<file path="config.mk">
export PLATFORM = asap7
export DESIGN_NAME = rtc_mode_arbiter_flat
export DESIGN_NICKNAME = d
export VERILOG_FILES = /design/src/rtl/rtc_pkg.sv /design/src/rtl/rtc_mode_arbiter_if.sv /design/src/rtl/rtc_req_sync.sv /design/src/rtl/rtc_mode_arbiter.sv /design/src/flat_wrapper.sv
export SDC_FILE = /design/constraint.sdc
export NUM_CORES = 1
export LEC_CHECK = 0
export ABC_AREA = 1
export BUFFER_PORTS_ARGS = -buffer_cell BUFx2_ASAP7_75t_R
export CORE_MARGIN = 1.2
export CORE_UTILIZATION = 47
export CORNER = WC
export CTS_CLUSTER_SIZE = 10
export DETAILED_ROUTE_END_ITERATION = 12
export GPL_TIMING_DRIVEN = 0
export PLACE_DENSITY = 0.83
export SETUP_SLACK_MARGIN = 30.0
export SLEW_MARGIN = 15
export SYNTH_ARGS = -nofsm -noshare
export SYNTH_HDL_FRONTEND = slang
export SYNTH_SLANG_ARGS = --single-unit
</file>
<file path="constraint.sdc">
# times in ps, capacitances in fF
create_clock -name clk -period 1065 [get_ports clk]
set_input_delay 213 -clock clk [delete_from_list [all_inputs] [get_ports clk]]
set_output_delay 213 -clock clk [all_outputs]
set_load 2 [all_outputs]
</file>
<file path="src/rtl/rtc_pkg.sv">
// Shared types and constants for the RTC mode arbiter: FSM state encoding,
// default timing constants and the wr_ind read/write encoding.
package rtc_pkg;

   typedef enum logic [1:0] {
      ST_INIT  = 2'd0,
      ST_IDLE  = 2'd1,
      ST_GRANT = 2'd2
   } state_e;

   localparam int DEF_BOUNDARY    = 'h4A;
   localparam int DEF_INIT_CYCLES = 1034;
   localparam int INIT_CNT_W      = 11;

   localparam logic WR = 1'b0;
   localparam logic RD = 1'b1;

endpackage

</file>
<file path="src/rtl/rtc_mode_arbiter_if.sv">
// Bus from the mode arbiter to the RTC protocol block: address, write data,
// data drive enable and the read/write indicator.
interface rtc_mode_arbiter_if #(
   parameter int ADDR_W = 8,
   parameter int DATA_W = 8
);
   logic [ADDR_W-1:0] address;
   logic [DATA_W-1:0] data;
   logic              data_oe;
   logic              wr_ind;

   modport master (output address, output data, output data_oe, output wr_ind);
   modport slave  (input  address, input  data, input  data_oe, input  wr_ind);
endinterface

</file>
<file path="src/rtl/rtc_req_sync.sv">
// Boundary-gated request sampler: fixed-priority one-hot pick (index 0 wins)
// and a sticky flag for boundaries that saw more than one request.
module rtc_req_sync
   import rtc_pkg::*;
#(
   parameter int NUM_REQ  = 4,
   parameter int CNT_W    = 7,
   parameter int BOUNDARY = DEF_BOUNDARY
) (
   input  logic               clk,
   input  logic               reset,
   input  logic [CNT_W-1:0]   bus_cnt_i,
   input  logic [NUM_REQ-1:0] req_i,
   input  logic               en_i,
   output logic               sample_o,
   output logic [NUM_REQ-1:0] pick_o,
   output logic               conflict_o
);

   logic multi;
   logic seen;
   logic conflict_q;

   // NOTE: every always_comb output gets a default first so no path infers a latch.
   always_comb begin
      pick_o = '0;
      multi  = 1'b0;
      seen   = 1'b0;
      for (int i = 0; i < NUM_REQ; i++) begin
         if (req_i[i]) begin
            if (seen) multi = 1'b1;
            else      pick_o[i] = 1'b1;
            seen = 1'b1;
         end
      end
   end

   assign sample_o = en_i && (bus_cnt_i == CNT_W'(BOUNDARY));

   // NOTE: state registers use non-blocking assignments so all flops update together.
   always_ff @(posedge clk or negedge reset) begin
      if (!reset)                conflict_q <= 1'b0;
      else if (sample_o && multi) conflict_q <= 1'b1;
   end

   assign conflict_o = conflict_q;

endmodule

</file>
<file path="src/rtl/rtc_mode_arbiter.sv">
// RTC mode arbiter: timed power-up INIT, default register reading, and
// boundary-sampled request grants driving the protocol bus.
// Optional alarm (ring) logic is built only when RTC_ALARM_EN is defined.
module rtc_mode_arbiter
   import rtc_pkg::*;
#(
   parameter int                 NUM_REQ        = 4,
   parameter int                 ADDR_W         = 8,
   parameter int                 DATA_W         = 8,
   parameter int                 CNT_W          = 7,
   parameter int                 BOUNDARY       = DEF_BOUNDARY,
   parameter int                 INIT_CYCLES    = DEF_INIT_CYCLES,
   parameter int                 SOFT_RST_IDX   = 0,
   parameter logic [NUM_REQ-1:0] ZERO_ADDR_MASK = 4'b0100,
   parameter int                 ALARM_CLR_IDX  = 1
) (
   input  logic                      clk,
   input  logic                      reset,
   input  logic [CNT_W-1:0]          bus_cnt,
   input  logic [NUM_REQ-1:0]        req,
   input  logic [ADDR_W-1:0]         addr_init,
   input  logic [DATA_W-1:0]         data_init,
   input  logic [ADDR_W-1:0]         addr_read,
   input  logic [NUM_REQ*ADDR_W-1:0] addr_req,
   input  logic [NUM_REQ*DATA_W-1:0] data_req,
   input  logic [DATA_W-1:0]         cmp_a,
   input  logic [DATA_W-1:0]         cmp_b,
   input  logic [DATA_W-1:0]         alarm_a,
   input  logic [DATA_W-1:0]         alarm_b,
   rtc_mode_arbiter_if.master        bus,
   output logic                      init_active,
   output logic [NUM_REQ-1:0]        grant,
   output logic                      conflict,
   output logic                      ring
);

   localparam int IDX_W = (NUM_REQ > 1) ? $clog2(NUM_REQ) : 1;
   localparam logic [INIT_CNT_W-1:0] INIT_LAST = INIT_CNT_W'(INIT_CYCLES - 1);

   state_e                  state_q;
   logic [INIT_CNT_W-1:0]   init_cnt_q;
   logic [NUM_REQ-1:0]      grant_q;
   logic                    init_active_q;
   logic                    sample;
   logic [NUM_REQ-1:0]      pick;
   logic [IDX_W-1:0]        grant_idx;
   logic [ADDR_W-1:0]       sel_addr;

   rtc_req_sync #(
      .NUM_REQ  (NUM_REQ),
      .CNT_W    (CNT_W),
      .BOUNDARY (BOUNDARY)
   ) u_req_sync (
      .clk        (clk),
      .reset      (reset),
      .bus_cnt_i  (bus_cnt),
      .req_i      (req),
      .en_i       (state_q != ST_INIT),
      .sample_o   (sample),
      .pick_o     (pick),
      .conflict_o (conflict)
   );

   // A held grant survives boundaries; only a dropped request hands over.
   always_ff @(posedge clk or negedge reset) begin
      if (!reset) begin
         state_q       <= ST_INIT;
         init_cnt_q    <= '0;
         grant_q       <= '0;
         init_active_q <= 1'b1;
      end else begin
         case (state_q)
            ST_INIT: begin
               if (init_cnt_q == INIT_LAST) begin
                  state_q       <= ST_IDLE;
                  init_active_q <= 1'b0;
               end else begin
                  init_cnt_q <= init_cnt_q + 1'b1;
               end
            end
            ST_IDLE: begin
               if (sample && (req != '0)) begin
                  state_q <= ST_GRANT;
                  grant_q <= pick;
               end
            end
            ST_GRANT: begin
               if (sample && ((req & grant_q) == '0)) begin
                  if (req == '0) begin
                     state_q <= ST_IDLE;
                     grant_q <= '0;
                  end else begin
                     grant_q <= pick;
                  end
               end
            end
            default: state_q <= ST_INIT;
         endcase
      end
   end

   always_comb begin
      grant_idx = '0;
      for (int i = 0; i < NUM_REQ; i++)
         if (grant_q[i]) grant_idx = IDX_W'(i);
   end

   always_comb begin
      bus.address  = addr_read;
      bus.data     = '0;
      bus.data_oe  = 1'b0;
      bus.wr_ind   = RD;
      sel_addr     = addr_req[grant_idx*ADDR_W +: ADDR_W];
      case (state_q)
         ST_INIT: begin
            bus.address = addr_init;
            bus.data    = data_init;
            bus.data_oe = 1'b1;
            bus.wr_ind  = WR;
         end
         ST_GRANT: begin
            bus.wr_ind = WR;
            if (grant_idx == IDX_W'(SOFT_RST_IDX)) begin
               bus.address = addr_init;
               bus.data    = data_init;
               bus.data_oe = 1'b1;
            end else begin
               bus.address = sel_addr;
               // Masked channels only write data to address zero.
               if (!(ZERO_ADDR_MASK[grant_idx] && (sel_addr != '0))) begin
                  bus.data    = data_req[grant_idx*DATA_W +: DATA_W];
                  bus.data_oe = 1'b1;
               end
            end
         end
         default: ;
      endcase
   end

`ifdef RTC_ALARM_EN
   logic ring_q;
   logic alarm_hit;

   assign alarm_hit = (cmp_a == alarm_a) && (cmp_b == alarm_b) &&
                      ({alarm_a, alarm_b} != '0);

   always_ff @(posedge clk or negedge reset) begin
      if (!reset)
         ring_q <= 1'b0;
      else if ((state_q == ST_IDLE) && alarm_hit)
         ring_q <= 1'b1;
      else if ((state_q == ST_GRANT) && grant_q[ALARM_CLR_IDX])
         ring_q <= 1'b0;
   end

   assign ring = ring_q;
`else
   logic unused_alarm;
   assign unused_alarm = ^{cmp_a, cmp_b, alarm_a, alarm_b};
   assign ring = 1'b0;
`endif

   assign grant       = grant_q;
   assign init_active = init_active_q;

endmodule

</file>
<file path="src/flat_wrapper.sv">
// flat-port wrapper written by rule: the top's interface ports become plain ports
module rtc_mode_arbiter_flat import rtc_pkg::*;
#(
   parameter int                 NUM_REQ        = 4,
   parameter int                 ADDR_W         = 8,
   parameter int                 DATA_W         = 8,
   parameter int                 CNT_W          = 7,
   parameter int                 BOUNDARY       = DEF_BOUNDARY,
   parameter int                 INIT_CYCLES    = DEF_INIT_CYCLES,
   parameter int                 SOFT_RST_IDX   = 0,
   parameter logic [NUM_REQ-1:0] ZERO_ADDR_MASK = 4'b0100,
   parameter int                 ALARM_CLR_IDX  = 1
)
  (clk, reset, bus_cnt, req, addr_init, data_init, addr_read, addr_req, data_req, cmp_a, cmp_b, alarm_a, alarm_b, init_active, grant, conflict, ring, bus_address, bus_data, bus_data_oe, bus_wr_ind);
  rtc_mode_arbiter_if #(.ADDR_W(ADDR_W), .DATA_W(DATA_W)) bus_i ();
  input  logic clk;
  input  logic reset;
  input  logic [CNT_W-1:0] bus_cnt;
  input  logic [NUM_REQ-1:0] req;
  input  logic [ADDR_W-1:0] addr_init;
  input  logic [DATA_W-1:0] data_init;
  input  logic [ADDR_W-1:0] addr_read;
  input  logic [NUM_REQ*ADDR_W-1:0] addr_req;
  input  logic [NUM_REQ*DATA_W-1:0] data_req;
  input  logic [DATA_W-1:0] cmp_a;
  input  logic [DATA_W-1:0] cmp_b;
  input  logic [DATA_W-1:0] alarm_a;
  input  logic [DATA_W-1:0] alarm_b;
  output logic init_active;
  output logic [NUM_REQ-1:0] grant;
  output logic conflict;
  output logic ring;
  output wire logic [$bits(bus_i.address)-1:0] bus_address;
  output wire logic [$bits(bus_i.data)-1:0] bus_data;
  output wire logic [$bits(bus_i.data_oe)-1:0] bus_data_oe;
  output wire logic [$bits(bus_i.wr_ind)-1:0] bus_wr_ind;
  assign bus_address = bus_i.address;
  assign bus_data = bus_i.data;
  assign bus_data_oe = bus_i.data_oe;
  assign bus_wr_ind = bus_i.wr_ind;
  rtc_mode_arbiter #(.NUM_REQ(NUM_REQ), .ADDR_W(ADDR_W), .DATA_W(DATA_W), .CNT_W(CNT_W), .BOUNDARY(BOUNDARY), .INIT_CYCLES(INIT_CYCLES), .SOFT_RST_IDX(SOFT_RST_IDX), .ZERO_ADDR_MASK(ZERO_ADDR_MASK), .ALARM_CLR_IDX(ALARM_CLR_IDX)) u_core (.clk(clk), .reset(reset), .bus_cnt(bus_cnt), .req(req), .addr_init(addr_init), .data_init(data_init), .addr_read(addr_read), .addr_req(addr_req), .data_req(data_req), .cmp_a(cmp_a), .cmp_b(cmp_b), .alarm_a(alarm_a), .alarm_b(alarm_b), .bus(bus_i), .init_active(init_active), .grant(grant), .conflict(conflict), .ring(ring));
endmodule
</file>
Yosys cells after proc, flatten, opt, wreduce, memory -nomap -nowiden
Cells that the tools add are included.
{"block": "op_classes", "order_cmp": 1, "div_mod_pow": 0, "add_sub_neg": 1, "muxes": 38, "reduce_logical": 18, "shifts": 2, "bitwise": 2, "eq_ne": 8, "multipliers": 0}
{"cell": "$shiftx 32x6->8", "n": 2}
{"cell": "$pmux 8 s2", "n": 2}
{"cell": "$mux 8", "n": 3}
{"cell": "$mux 1", "n": 20}
{"cell": "$mux 2", "n": 6}
{"cell": "$mux 4", "n": 3}
{"cell": "$add 11x1->11 const B", "n": 1}
{"cell": "$eq 11x11->1 const B", "n": 1}
{"cell": "$logic_not 4->1", "n": 2}
{"cell": "$ne 2x1->1 const B", "n": 4}
{"cell": "$pmux 4 s2", "n": 1}
{"cell": "$reduce_bool 8->1", "n": 1}
{"cell": "$eq 7x7->1 const B", "n": 1}
{"cell": "$pmux 2 s3", "n": 1}
{"cell": "$logic_and 1x1->1", "n": 5}
{"cell": "$and 4x4->4", "n": 1}
{"cell": "$logic_not 2->1", "n": 2}
{"cell": "$reduce_and 2->1", "n": 2}
{"cell": "$reduce_and 4->1", "n": 1}
{"cell": "$reduce_bool 2->1", "n": 2}
{"cell": "$reduce_bool 4->1", "n": 1}
{"cell": "$lt 2x3->1 const B", "n": 1}
{"cell": "$reduce_and 3->1", "n": 1}
{"cell": "$bmux 1 s2", "n": 1}
{"cell": "5 further kinds", "n": 5}
{"block": "totals", "latch_bits": 0, "memories": 0, "output_inout_bits": 25, "mem_bits_rw": 0, "wordCells": 75, "rom_bits": 0, "regBits": 19, "in_bits": 133}

Logic depth before layout (Yosys ltp)
{"block": "depth", "ltp_word": 9, "depth_mapped": 12, "ltp_nobuf": 10}

Cells and area by module
From an unflattened synthesis, not the netlist that was laid out.
{"block": "hier_totals", "hier_cells": 330, "hier_area_um2": 36.727}
{"mod": "rtc_mode_arbiter", "cells_each": 300, "seq_area_each_um2": 6.823, "instances": 1, "area_each_um2": 34.073}
{"mod": "rtc_req_sync", "cells_each": 30, "seq_area_each_um2": 0.379, "instances": 1, "area_each_um2": 2.654}

Least setup slack after synthesis
No wires, ideal clock.
{"block": "synth_timing", "path_kind": "register to output", "from": "register u_core.grant_q[2], in the netlist u_core.grant[2]", "to": "output bus_data[0]", "path_buffers": 2, "path_stages_with_launch": 13, "path_slack_ps": 387.9, "arrival_time_ps": 464.1, "required_ps": 852.0, "cell_sequence": "DFFASRHQNx1 > BUFx6f > INVx5 > OAI21x1 > INVx4 > BUFx12f > OAI21x1 > NAND2x1 > NOR2x1 > NAND2x1 > OAI21x1 > AOI21x1 > OAI21x1"}
{"block": "synth_between", "elab_chain_cells": 8, "elab_cells_between_ends": 12, "cone_classes": "shift (2); mux (7); reduce/logical (3)"}
{"item": "start, declared", "line": "rtc_mode_arbiter.sv:42", "source": "logic [NUM_REQ-1:0] grant_q;"}
{"item": "start signal, assigned", "line": "rtc_mode_arbiter.sv:84", "source": "grant_q <= pick;"}
{"item": "start signal, assigned", "line": "rtc_mode_arbiter.sv:93", "source": "grant_q <= pick;"}
{"item": "$mux 2 (*) (2 in series)", "line": "rtc_mode_arbiter.sv:105", "source": "if (grant_q[i]) grant_idx = IDX_W'(i);"}
{"item": "$shiftx 32x6->8 / $bmux 1 s2 (equally long branches)", "line": "rtc_mode_arbiter.sv:113, rtc_mode_arbiter.sv:130"}
{"item": "$reduce_bool 8->1 / $mux 1 (equally long branches)", "line": "rtc_mode_arbiter.sv:130", "source": "if (!(ZERO_ADDR_MASK[grant_idx] && (sel_addr != '0))) begin"}
{"item": "$logic_and 1x1->1", "line": "rtc_mode_arbiter.sv:130"}
{"item": "$mux 8", "line": "rtc_mode_arbiter.sv:130"}
{"item": "$mux 8 (*)", "line": "rtc_mode_arbiter.sv:123", "source": "if (grant_idx == IDX_W'(SOFT_RST_IDX)) begin"}
{"item": "$pmux 8 s2 (*)", "line": "rtc_mode_arbiter.sv:114", "source": "case (state_q)"}
{"item": "end, declared", "line": "flat_wrapper.sv:34", "source": "output wire logic [$bits(bus_i.data)-1:0] bus_data;"}
Mark *: on every way between the ends. The rest lies on a longest branch, timed or not. The select of a mux whose other input is x is not followed.

Worst setup path in the final report
{"block": "layout_timing", "from": "register u_core.grant_q[1], in the netlist u_core.grant[1]", "to": "output bus_data[3]"}
{"block": "layout_between", "elab_chain_cells": 9, "elab_cells_between_ends": 13, "cone_classes": "shift (2); mux (8); reduce/logical (3)"}
{"item": "$mux 1 (*)", "line": "rtc_mode_arbiter.sv:105"}
{"item": "$mux 2 (*) (2 in series)", "line": "rtc_mode_arbiter.sv:105"}
{"item": "$shiftx 32x6->8 / $bmux 1 s2 (equally long branches)", "line": "rtc_mode_arbiter.sv:113, rtc_mode_arbiter.sv:130"}
{"item": "$reduce_bool 8->1 / $mux 1 (equally long branches)", "line": "rtc_mode_arbiter.sv:130"}
{"item": "$logic_and 1x1->1", "line": "rtc_mode_arbiter.sv:130"}
{"item": "$mux 8", "line": "rtc_mode_arbiter.sv:130"}
{"item": "$mux 8 (*)", "line": "rtc_mode_arbiter.sv:123"}
{"item": "$pmux 8 s2 (*)", "line": "rtc_mode_arbiter.sv:114"}
Marked as above.

==> results.toml <==
[clocking]
cts_buffers = 3
clockBufferDepth = 2
cts.htree.levels = 1
clkTransAtPathRegs_ps = 48
clkLatencyLatePin_ps = 68
clockRootBuffer = "BUFx2"
post_cts_resized = 0
cts_tree = "done"
ctsHoldBuffers = 0
cts_sinks = 19
cts_setup_buffers = 0

[floorplan]
design.die.area_um2 = 125
die_y_um = 11.2
pin_count = 158
core_um2 = 75.6
start_util_pct = 48.1
rows = 32
die_width_um = 11.2

[timing]
min_period_over_period_pct = 79.0
max_slew_margin_pct = 52.1
fmax_ghz = 1.19
setup_viol_count_final = 0
fin_ws_ps = 224
hold_violations = 0
worst_pin_slew_ps = 153
min_period_ps = 841
rsz0062_at_grt = "false"
tns_ps = 0
fin_worst_skew_ps = 6.49
drv_slew = 0

[synth]
synth_cell_types = 32
synth_area_per_cell_um2 = 0.114
synth_top_cell_by_area = "DFFASRHQNx1"
ys_ff_latch = 19
synthCells = 320
synth-async-reset-ratio_pct = 100
yosys-top-cells-count = "NAND2x1, OAI21x1, INVx1, OA21x2, NOR2x1"
synthTopCellsByArea = "DFFASRHQNx1, NAND2x1, OAI21x1"
synthFlopType = "DFFASRHQNx1"
synth_top_area_share_pct = 19.8
synth_warnings = 1
yosysMostFrequentCell = "NAND2x1"
syn-cell-area_um2 = 36.4
ys_seq_area_share_pct = 19.8

[worst_setup_path]
cp-endpoint = "bus_data[3]"
cp.required_ps = 852
critPathKind = "reg2out"
endpoint_kind = "output port"
worst_setup_path_start_kind = "flip-flop"
rrSetupSlack_ps = 556
startpoint = "u_core.grant[1]$_DFFE_PN0P_"
reg2reg_to = "u_core.grant[0]$_DFFE_PN0P_"
path_max_fanout = 10
crit-reg2reg-launch = "u_core.grant[1]$_DFFE_PN0P_"
worstRegToRegCells = 9
cp.arrival_ps = 628

[placement]
gp_routability_congestion = 0.563
placed_area_um2 = 48.1
pre_cts_slack_ps = 312
hpwl_um = 833
io_buffer_count = 124

[final_layout]
areaGrowthSynthToFinish_pct = 33.0
final_layout_size_suffix_gt1_share_pct = 47.4
n_antenna_cell = 0
final_nets = 600
final_area_um2 = 48.3

[routing]
wl_m3_um = 447
wl_per_cell_um = 1.83
drc = 0
num_vias = 3443
ant_nets = 0
wl_m4_um = 103
viasPerCell = 6.50
wirelength_um = 968
wl_m2_um = 314
firstDrtPassIters = 4
drtIter0Drc = 34

[grt]
first_global_vias = 3436
grt_max_degree = 20
grt_first_pass_wirelength_mm = 1.54
grt_usage_pct = 9.46
grt_overflow = 0

[run_status]
status = "complete, no violations"

[worst_hold_path]
hp-class = "reg2reg"

[pwr]
p_per_area_nw_per_um2 = 665
power_leakage_nw = 591
vdd_drop_max_v = 0.000530

[flow_run]
drv_cap = 0
stage by stage:
stage	total power [mW]	hold slack [ps]	utilization [%]	std cells
CTS	0.0323	83.1	64.0	530
global route	0.0335	87.9	64.0	530
global placement	0.0244	83.2	63.6	526
floorplan	0.0173	79.6	-	338
detailed placement	0.0246	84.1	63.6	526
finish	0.0321	82.1	64.0	530
cell usage in the layout (no fill, tap or decap), types with 2 or more instances in the layout:
cell type	Yosys	layout
OA21x2	29	29
NAND2x1	44	44
AO21x1	15	15
AOI21x1	13	13
BUFx3	2	2
AND4x1	2	2
AO221x1	8	8
NOR2x1	24	24
BUFx2	11	139
DFFASRHQNx1	19	19
OR2x2	16	16
AND3x1	15	15
AO22x1	10	10
NOR3x1	3	3
TIEHIx1	1	19
XOR2x2	6	6
NAND3x1	7	7
INVx1	29	29
OAI21x1	33	33
AND2x2	21	21
sequential cells by signal, indices dropped and copies added, names as in the netlist:
| signal | flops |
|---|---|
| u_core.grant | 4 |
| u_core.init_active | 1 |
| u_core.u_req_sync.conflict_o | 1 |
| u_core.state_q | 2 |
| u_core.init_cnt_q | 11 |
report_power, final:
part,switching [mW],internal (mW)
sequential,0,0.0109
combinational,0.00557,0.00720
clock,0.00492,0.00298
total,0.0105,0.0210
per-layer routing:
metal / GRT usage (%) / part of all wire (%) / vias up
M3: 19.0 / 46 / 238
M7: 0 / 0 / -
M6: 0 / 0 / 0
M1: - / - / 1352
M4: 2.62 / 11 / 97
M2: 20.0 / 32 / 1756
M5: 4.52 / 11 / 0
area by class of cell:
class                      count  area (µm²)
tap                           64        1.87
fill                         425        27.2
tie                           20       0.875
inverter                      32        1.52
multi-input combinational    252        26.2
buffer                        15        1.39
sequential                    19        7.20
clock buffer                   4       0.292
timing repair buffer         124        9.04
worst min-delay path by stage:
stage	from	to	slack, ps	depth (start not counted)
finish	u_core.grant[0]$_DFFE_PN0P_	u_core.grant[0]$_DFFE_PN0P_	82	1
global route	u_core.grant[0]$_DFFE_PN0P_	u_core.grant[0]$_DFFE_PN0P_	88	1
CTS	u_core.grant[0]$_DFFE_PN0P_	u_core.grant[0]$_DFFE_PN0P_	83	1
detailed placement	u_core.grant[0]$_DFFE_PN0P_	u_core.grant[0]$_DFFE_PN0P_	84	1
global placement	u_core.grant[0]$_DFFE_PN0P_	u_core.grant[0]$_DFFE_PN0P_	83	1
floorplan	u_core.grant[0]$_DFFE_PN0P_	u_core.grant[0]$_DFFE_PN0P_	80	1
worst max-delay path, cell delays in order, from the launching register on:
cell and delay [ps]:
DFFASRHQNx1 94, BUFx3 45, OAI21x1 76, INVx4 47, BUFx12f 42, OAI21x1 20, NAND2x1 20, NOR2x1 19
NAND2x1 17, OAI21x1 75, AOI21x1 36, OAI21x1 22, BUFx2 42
cells by family (layout without fill, tap and decap cells):
group,count (synthesis),in the layout,share of synthesized area [%]
buffers and inverters,47,175,7.98
adders and majority gates,1,1,0.361
other,2,20,0.241
and+or+nand+nor,135,135,34.8
AOI/OAI and AO/OA,109,109,33.7
xor gates and xnor gates,7,7,3.09
DFF,19,19,19.8
Power figures use the tool's default switching activity.
